<file path="config.mk">
export PLATFORM = asap7
export DESIGN_NAME = arb_mux_n
export DESIGN_NICKNAME = d
export VERILOG_FILES = /design/src/rtl/arb_mux_n.sv
export SDC_FILE = /design/constraint.sdc
export NUM_CORES = 1
export LEC_CHECK = 0
export ABC_CLOCK_PERIOD_IN_PS = 440
export BUFFER_PORTS_ARGS = -buffer_cell BUFx2_ASAP7_75t_R
export CORE_MARGIN = 1
export CORE_UTILIZATION = 40
export CORNER = BC
export DETAILED_ROUTE_END_ITERATION = 10
export PLACE_DENSITY = 0.64
export SLEW_MARGIN = 20
export SYNTH_ARGS = -nofsm -noshare
export SYNTH_HDL_FRONTEND = slang
export SYNTH_SLANG_ARGS = --single-unit
</file>
<file path="constraint.sdc">
# times in ps, capacitances in fF
create_clock -name clk -period 440 [get_ports clk]
set_clock_uncertainty 15 [all_clocks]
set_input_delay 88 -clock clk [delete_from_list [all_inputs] [get_ports clk]]
set_output_delay 88 -clock clk [all_outputs]
set_load 2 [all_outputs]
</file>
<file path="src/rtl/arb_mux_n.sv">
// N-channel registered arbitrating mux: fixed-priority or round-robin grant,
// valid/ready on each input and on the output. Optional packet locking: ARB_MUX_LOCK_EN.
module arb_mux_n #(
    parameter int WIDTH = 32,
    parameter int N     = 4,
    parameter int SEL_W = $clog2(N)
) (
    input  logic                 clk,
    input  logic                 rstn,
    input  logic                 In_Mode,
    input  logic [N-1:0]         In_Valid,
    input  logic [N*WIDTH-1:0]   In_Data,
`ifdef ARB_MUX_LOCK_EN
    input  logic [N-1:0]         In_Last,
    output logic                 Out_Last,
`endif
    output logic [N-1:0]         In_Ready,
    output logic                 Out_Valid,
    output logic [WIDTH-1:0]     Out_Data,
    output logic [SEL_W-1:0]     Out_Sel,
    input  logic                 Out_Ready
);

    localparam logic [N-1:0] ONE_HOT_BASE = {{(N-1){1'b0}}, 1'b1};

    logic [SEL_W-1:0] ptr_r;
    logic [SEL_W-1:0] grant_idx_s;
    logic [SEL_W-1:0] ptr_next_s;
    logic [N-1:0]     grant_s;
    logic             grant_any_s;
    logic             load_s;
    logic             xfer_s;
    logic [WIDTH-1:0] sel_data_s;
    int               idx_s;

`ifdef ARB_MUX_LOCK_EN
    logic             lock_r;
    logic [SEL_W-1:0] lock_ch_r;
`endif

    // Arbitration: scan from 0 (fixed priority) or from ptr (round-robin), first valid wins
    always_comb begin
        grant_any_s = 1'b0;
        grant_idx_s = '0;
        idx_s       = 0;
        for (int k = 0; k < N; k++) begin
            idx_s = (In_Mode ? int'(ptr_r) : 0) + k;
            if (idx_s >= N) begin
                idx_s = idx_s - N;
            end else begin
                idx_s = idx_s;
            end
            if (!grant_any_s && In_Valid[idx_s]) begin
                grant_any_s = 1'b1;
                grant_idx_s = SEL_W'(idx_s);
            end else begin
                grant_any_s = grant_any_s;
            end
        end
`ifdef ARB_MUX_LOCK_EN
        // A packet in progress owns the output until its last beat
        if (lock_r) begin
            grant_any_s = In_Valid[lock_ch_r];
            grant_idx_s = lock_ch_r;
        end else begin
            grant_any_s = grant_any_s;
        end
`endif
    end

    // Handshake and datapath select
    always_comb begin
        grant_s    = grant_any_s ? (ONE_HOT_BASE << grant_idx_s) : {N{1'b0}};
        load_s     = rstn & (~Out_Valid | Out_Ready);
        xfer_s     = grant_any_s & load_s;
        In_Ready   = grant_s & {N{load_s}};
        sel_data_s = In_Data[grant_idx_s*WIDTH +: WIDTH];
        ptr_next_s = (grant_idx_s == SEL_W'(N-1)) ? {SEL_W{1'b0}} : (grant_idx_s + SEL_W'(1));
    end

    // Output register and round-robin pointer
    always_ff @(posedge clk or negedge rstn) begin
        if (!rstn) begin
            Out_Valid <= 1'b0;
            Out_Data  <= '0;
            Out_Sel   <= '0;
            ptr_r     <= '0;
        end else if (xfer_s) begin
            Out_Valid <= 1'b1;
            Out_Data  <= sel_data_s;
            Out_Sel   <= grant_idx_s;
`ifdef ARB_MUX_LOCK_EN
            ptr_r     <= In_Last[grant_idx_s] ? ptr_next_s : ptr_r;
`else
            ptr_r     <= ptr_next_s;
`endif
        end else if (load_s) begin
            Out_Valid <= 1'b0;
        end else begin
            Out_Valid <= Out_Valid;
        end
    end

`ifdef ARB_MUX_LOCK_EN
    // Packet lock state and registered last flag
    always_ff @(posedge clk or negedge rstn) begin
        if (!rstn) begin
            lock_r    <= 1'b0;
            lock_ch_r <= '0;
            Out_Last  <= 1'b0;
        end else if (xfer_s) begin
            lock_r    <= ~In_Last[grant_idx_s];
            lock_ch_r <= grant_idx_s;
            Out_Last  <= In_Last[grant_idx_s];
        end else begin
            lock_r    <= lock_r;
        end
    end
`endif

endmodule

</file>
==> After elaboration in Yosys (flattened, before gate mapping) <==
Cells that the tools add are included.
{ "op_classes": {"n_bitwise": 5, "eq_ne": 1, "n_reduce_logical": 7, "n_mul": 0, "div_mod_pow": 0, "muxes": 29, "magnitude_cmp": 8, "shift": 2, "n_addsub": 8} }
{ "ops": {"columns": ["cell", "count"], "rows": [
  ["$lt 32x4->1 const B", 4],
  ["$mux 32", 4],
  ["$shiftx 128x8->32", 1],
  ["$ge 32x4->1 const B", 3],
  ["$sub 32x4->32 const B", 3],
  ["$add 32x2->32 const B", 1],
  ["$add 32x3->32 const B", 1],
  ["$mux 1", 14],
  ["$mux 2", 6],
  ["$bmux 1 s2", 4],
  ["$and 4x4->4", 1],
  ["$mux 4", 1],
  ["$shl 1x2->4 const A", 1],
  ["$sub 3x3->4 const B", 1],
  ["$add 2x2->3 const B", 1],
  ["$ge 3x3->1 const B", 1],
  ["$logic_and 1x1->1", 3],
  ["$logic_not 1->1", 3],
  ["$add 2x1->2 const B", 1],
  ["$and 1x1->1", 2],
  ["$eq 2x2->1 const B", 1],
  ["$reduce_bool 2->1", 1],
  ["$not 1->1", 1],
  ["$or 1x1->1", 1]
]} }
{ "word_totals": {"output_inout_bits": 39, "n_memories": 0, "word_cells": 64, "reg_bits": 37, "mem_bits_rw": 0, "input_bits": 136, "latchBits": 0, "romBits": 0} }

==> Depth between registers and ports, before layout <==
Gate-level depths: netlist of run 1.
{ "logic_depth": {"depth_word": 19, "depth_mapped": 10, "depth_no_buf": 7} }

==> Least setup slack after synthesis of run 1 <==
Ideal clock, no wire load.
{ "synth_path": {"path_kind": "input port to output port", "from": "in In_Valid[2]", "to": "out In_Ready[0]", "arrival_time_ps": 273.7, "t_required_ps": 337.0, "setup_slack_ps": 63.3, "stages": 9, "n_path_buf": 3, "path_cell_list": "BUFx2 -> NOR2x1 -> OA21x2 -> OR5x1 -> OR3x2 -> AND2x4 -> BUFx12f -> BUFx12f -> AND3x1"} }
{ "synth_between": {"elab_chain_cells": 16, "word_cells_on_any_way": 29, "classes_between": "shift: 1; mux: 21; bitwise: 1; reduce/logical: 6"} }
{ "synth_rtl": {"columns": ["element", "line", "rtl"], "rows": [
  ["start: declaration", "11", "input logic [N-1:0] In_Valid,"],
  ["$bmux 1 s2", "53", "if (!grant_any_s && In_Valid[idx_s]) begin"],
  ["$mux 1 (implied by the code) (2 in series)", "53", null],
  ["$mux 1", "53", null],
  ["$logic_not 1->1", "53", null],
  ["$logic_and 1x1->1", "53", null],
  ["$mux 1", "53", null],
  ["$logic_not 1->1", "53", null],
  ["$logic_and 1x1->1", "53", null],
  ["$mux 1", "53", null],
  ["$logic_not 1->1", "53", null],
  ["$logic_and 1x1->1", "53", null],
  ["$mux 2", "53", null],
  ["$shl 1x2->4", "73", "grant_s = grant_any_s ? (ONE_HOT_BASE << grant_idx_s) : {N{1'b0}};"],
  ["$mux 4 *", "73", null],
  ["$and 4x4->4 *", "76", "In_Ready = grant_s & {N{load_s}};"],
  ["end: declaration", "17", "output logic [N-1:0] In_Ready,"]
]} }
Every way passes the cells marked *; elsewhere a longest branch is shown, timed or not. The select of a mux whose other input is x is not followed.

==> Final worst setup path of run 1 <==
{ "layout_path": {"from": "reg ptr_r[0]", "to": "out In_Ready[3]"} }
{ "layout_between": {"elab_chain_cells": 19, "word_cells_on_any_way": 45, "classes_between": "add/sub: 7; order compare: 4; shift: 1; mux: 26; bitwise: 1; reduce/logical: 6"} }
{ "layout_rtl": {"columns": ["element", "line", "rtl"], "rows": [
  ["start: declaration", "26", "logic [SEL_W-1:0] ptr_r;"],
  ["start signal: assignment", "95", "ptr_r <= ptr_next_s;"],
  ["$mux 2 *", "47", "idx_s = (In_Mode ? int'(ptr_r) : 0) + k;"],
  ["parallel branches: the longest is 16 deep, another holds $add 32x2->32", null, null],
  ["$mux 4 *", "73", null],
  ["$and 4x4->4 *", "76", null]
]} }
Every way passes the cells marked *. The select of a mux whose other input is x is not followed.

==> results of run 1 <==
[power breakdown]
group / internal (mW) / switching (mW)
Clock: 0.0403 / 0.0404
Sequential: 0.225 / 0.0295
Combinational: 0.417 / 0.437
[placed cells by master (no fill, tap or decap), types with 2 or more instances in the layout]
cell type,n
BUFx6f,2
AND3x1,70
TIEHIx1,37
OA31x2,32
AO21x1,38
BUFx4,5
AO32x1,3
OAI21x1,2
OA21x2,71
NAND2x1,5
AOI22x1,3
AND2x2,9
BUFx3,13
OR3x1,2
BUFx2,175
AND4x1,3
AO31x2,32
DFFASRHQNx1,37
AND2x4,2
OR4x1,2
INVx1,42
NOR2x1,3
[cell families (layout without fill, tap and decap cells)]
family | count (synthesis) | count (layout) | share of synthesized area (%)
buffers and inverters | 88 | 239 | 11.0
other | 1 | 37 | 0.0775
AO/OA/AOI/OAI | 186 | 186 | 47.4
flip-flops | 37 | 37 | 24.8
AND/OR/NAND/NOR | 100 | 100 | 16.1
XOR/XNOR | 2 | 2 | 0.620
[area by class of cell]
class,instances,area (um^2),area share (%)
Tie cell,37,1.62,2.28
Tap cell,86,2.51,3.53
Sequential cell,37,14.0,19.7
Clock buffer,7,0.758,1.07
Inverter,43,1.91,2.68
Timing Repair Buffer,189,14.1,19.8
Multi-Input combinational cell,288,36.2,50.9
[stage by stage]
stage          util (%)  hold slack (ps)  std cells
2_1_floorplan         -             24.2        450
3_3_place_gp       51.3             28.3        680
3_5_place_dp       51.3             28.8        680
4_1_cts            51.8             29.2        687
5_1_grt            51.8             31.4        687
6_report           51.8             29.6        687
[per-layer routing]
metal  global-route usage, %  vias up  share of wire (%)
M1                         -     1836                  -
M2                      19.8     2547                 36
M3                      18.0      369                 44
M4                      3.55      110                 12
M5                      4.71        0                7.6
M6                         0        0                  0
M7                         0        -                  0
[state kept, by name, summed over array words and instances (netlist names)]
signal	count
Out_Data	32
Out_Sel	2
Out_Valid	1
ptr_r	2
[how the worst max path moves through the flow]
stage	start	to	cells after the start
after global placement	In_Mode	In_Ready[3]	9
after floorplan	In_Valid[2]	In_Ready[0]	9
after global routing	ptr_r[0]	In_Ready[3]	8
after CTS	ptr_r[0]	In_Ready[3]	8
after detailed placement	In_Mode	In_Ready[3]	9
final	ptr_r[0]	In_Ready[3]	8
==> qor.txt, run 1 <==
outcome -> finished clean
peak supply drop -> 3.84 mV
post-route ant nets -> 0
Worst Hold Class -> reg -> reg
path depth of the worst reg2reg path -> 8
FFs w/ async S/R, synth -> 100%
Starting Density -> 41.1%
Lkg Pwr -> 36.2 nW
post-CTS sizing -> 0
most common flop cell mapped by yosys -> DFFASRHQNx1
Hold EP -> Out_Valid
biggest cell delay along the critical path -> 75 ps
GRT overflow -> 0
detailed-routing wirelength on M2 -> 543 um
total power -> 1.19 mW
fin area -> 71.1 um^2
die area -> 193 um^2
most frequent cells after synthesis -> OA21x2, AND3x1, INVx1
wire length on M4 -> 177 um
Yosys cell types -> 34
Tcrit/Tclk final -> 95.8%
wirelength, routed -> 1510 um
Tot GR Track Use -> 9.36%
Hold Path Origin -> Out_Valid
CORE AREA -> 137 um^2
kind of critical path -> reg -> out
area leader, netlist -> DFFASRHQNx1
ANT cells -> 0
Crit Reg-Reg Endpoint -> Out_Data[16]
final worst slack -> 18.5 ps
Slew @ Worst Pin -> 109 ps
hold depth -> 1
Area Overhead vs Synth -> 26.0%
number of global-route vias before repair -> 4812
# nets final -> 737
post-synth top area share -> 24.8%
max-cap violations -> 0
TritonCTS clock tree -> done
crit-path leading delay family -> simple AND/OR/NAND/NOR gates
number of buffers and inverters on the critical path -> 3
CTS HTree Levels -> 2
Max Slew Vio Count -> 0
register area share after synthesis -> 24.8%
Final Hold Fails -> 0
clk slew on worst S/H paths -> 17 ps
critical path fanouts, max -> 13
IO Pins -> 175
max frequency -> 2.37 GHz
width of the die -> 13.9 um
pre-CTS setup slack -> 32.2 ps
syn_area_per_cell -> 0.136 um^2
largest net degree at the start of global routing -> 38
synthesized area -> 56.5 um^2
most common cell in the synthesized netlist -> OA21x2
worst skew pair latency -> 41 ps
Post-CTS Hold Fix Bufs -> 0
CP Cell Sequence -> INVx3 > AO32x1 > OR5x1 > OR3x2 > AND2x4 > OR3x1 > INVx1 > BUFx2
CTS buffer count -> 5
register bit total from synthesis -> 37
postcts setup bufs -> 0
slew margin rel. -> 65.9%
first-pass GRT wire length -> 2330 um
R2R setup slack -> 89 ps
number of fill cells -> 720
DRC Markers -> 0
RSZ-0062 raised after global routing -> no
# setup viols final -> 0
Setup crit start kind -> flop
share of cells above drive strength 1 -> 57.7%
Post-Synthesis Cells -> 414
via count -> 4862
post-route setup TNS -> 0 ps
DP Area -> 70.4 um^2
Root Buffer -> BUFx4
Ys Warns -> 1
DR WL/cell -> 2.19 um
critical path required time -> 337 ps
hpwl dp -> 1160 um
M3 Routed Length -> 670 um
Die H -> 13.9 um
Port Buf Inserts -> 174
RePlAce Congestion -> 0.554
Sink Count -> 37
row cnt -> 43
Crit. End Element -> output port
Clock Tree Buf Depth -> 2
PD cells -> 16700 nW/um^2
min Tclk post-route -> 422 ps
drt pass-1 iters -> 2
reg2reg start -> ptr_r[0]
synth top area cells -> DFFASRHQNx1, AO31x2, OA21x2, OA31x2, AND3x1
CP max stage cell -> DFFASRHQNx1
1st-iter DRT viols -> 58
via/cell ratio -> 7.08
Arr. time, crit path -> 319 ps
Note: power is estimated with default switching activity, not from simulation.
==> run 2, diff against run 1 <==
GPL_TIMING_DRIVEN = 0   (was not set)
REMOVE_ABC_BUFFERS = 1   (was not set)
==> run 2 against run 1 <==
Against the previous run:
- maximum frequency fell by 1.3%
- global-route usage grew 1.5 points
- cell area grew 1.7%
- cell count grew 0.58%
- combinational power is 7.6% higher
- total power is 7.1% higher
- critical path depth decreased by 1
- count of clock-buffer cells in the layout increased by 1
- non-clock buffer count decreased by 7
- register-to-register slack is essentially flat
- critical endpoint is now In_Ready[1]
==> qor.txt, run 2 (synthesis results as in run 1) <==
Hold EP -> Out_Valid
ANT cells -> 0
worst skew pair latency -> 43 ps
slew margin rel. -> 40.3%
CTS buffer count -> 5
outcome -> finished clean
Clock Tree Buf Depth -> 2
Root Buffer -> BUFx4
CP Cell Sequence -> BUFx2 > OA211x2 > AO22x1 > AOI22x1 > AND2x6 > AND3x1 > BUFx2
critical path required time -> 337 ps
Post-CTS Hold Fix Bufs -> 0
max frequency -> 2.34 GHz
placed instance count -> 665
first-pass GRT wire length -> 2600 um
via count -> 5045
Final Hold Fails -> 0
Die H -> 13.9 um
biggest regs -> Out_Data (32), Out_Sel (2), ptr_r (2)
total power -> 1.27 mW
Lkg Pwr -> 37.2 nW
min Tclk post-route -> 427 ps
CORE AREA -> 137 um^2
biggest cell delay along the critical path -> 61 ps
Sink Count -> 37
RePlAce Congestion -> 0.572
Tcrit/Tclk final -> 97.1%
final core utilization -> 52.7%
pre-CTS setup slack -> -71.2 ps
kind of critical path -> in -> out
post-route setup TNS -> 0 ps
1st-iter DRT viols -> 137
Port Buf Inserts -> 174
number of fill cells -> 762
Starting Density -> 41.1%
Hold Path Origin -> Out_Valid
wirelength, routed -> 1740 um
Setup crit start kind -> primary input
Max Slew Vio Count -> 0
via/cell ratio -> 7.30
DR WL/cell -> 2.52 um
TritonCTS clock tree -> done
wire length on M4 -> 197 um
RSZ-0062 raised after global routing -> no
M3 Routed Length -> 789 um
Arr. time, crit path -> 324 ps
hold depth -> 1
DRC Markers -> 0
PD cells -> 17600 nW/um^2
Worst Hold Class -> reg -> reg
GRT overflow -> 0
# nets final -> 740
Crit Reg-Reg Endpoint -> Out_Data[25]
post-route ant nets -> 0
CP max stage cell -> AOI22x1
row cnt -> 43
width of the die -> 13.9 um
die area -> 193 um^2
commonest non-fill, non-tap cell in the layout -> BUFx2
hpwl dp -> 1040 um
Biggest register -> Out_Data
reg2reg start -> ptr_r[1]
drt pass-1 iters -> 4
# setup viols final -> 0
IO Pins -> 175
max FFs per register -> 32
Tot GR Track Use -> 10.8%
CP most frequent cell -> BUFx2
max-cap violations -> 0
number of global-route vias before repair -> 4907
path depth of the worst reg2reg path -> 8
R2R setup slack -> 90 ps
Slew @ Worst Pin -> 191 ps
peak supply drop -> 5.11 mV
share of cells above drive strength 1 -> 57.4%
Crit. End Element -> output port
largest net degree at the start of global routing -> 39
Final Non-Filler Cells -> 691
Area Overhead vs Synth -> 28.1%
final worst slack -> 12.9 ps
detailed-routing wirelength on M2 -> 656 um
most frequent cells in the layout -> BUFx2, OA21x2, AND3x1, INVx1, AO21x1
CTS HTree Levels -> 2
clk slew on worst S/H paths -> 17 ps
critical path fanouts, max -> 19
-- run 2: worst max path at each step --
stage                        endpoint  slack (ps)   startpoint  cells after the start
after floorplan           In_Ready[0]         -26  In_Valid[0]                      4
after global placement    In_Ready[0]        -137  In_Valid[0]                      6
after detailed placement  In_Ready[1]         -71  In_Valid[0]                      6
after CTS                 In_Ready[1]           1         rstn                      6
after global routing      In_Ready[3]           3     ptr_r[0]                     10
final                     In_Ready[1]          13      In_Mode                      7
-- run 2: worst max-delay path, delay by kind of cell --
kind | cells | cell delay, ps
buf+inv | 2 | 40
compound gates | 3 | 116
simple gates | 2 | 61
-- run 2: layout make-up --
| cell class | count | area [um^2] | share of cell area (%) |
|---|---|---|---|
| tie cells | 37 | 1.62 | 2.24 |
| flip-flops and latches | 37 | 14.0 | 19.4 |
| clock buffers | 8 | 1.09 | 1.51 |
| multi-input cells | 298 | 37.5 | 51.9 |
| inverters | 43 | 1.91 | 2.64 |
| well taps | 86 | 2.51 | 3.47 |
| repair buffers | 182 | 13.6 | 18.9 |
-- run 2: what timing repair did --
item / in CTS / in global routing
endpoints found under the setup margin: 4 / 3
resized for setup: 3 / 1
gates cloned: 9 / 1
pin swaps: 5 / 4
setup buffers: 5 / 1
-- run 2: routing by layer --
layer  GRT usage [%]  up-vias  part of all wire, %
M7                 0        -                    0
M6                 0        0                    0
M5              4.37        0                  5.6
M4              3.63       90                   11
M3              20.7      414                   45
M2              24.4     2679                   38
M1                 -     1862                    -
-- run 2: report_power, final --
part	internal (mW)	switching, mW	total, mW	leakage, nW
Clock	0.0628	0.0453	0.108	0.913
Sequential	0.225	0.0222	0.248	4.48
Combinational	0.445	0.474	0.919	31.8
-- run 2: through the flow --
stage | instance area [um^2] | hold slack [ps]
finish | 72.3 | 30.3
global route | 72.3 | 32.6
CTS | 71.7 | 27.7
detailed placement | 69.0 | 27.5
global placement | 68.9 | 27.2
floorplan | 53.8 | 24.3
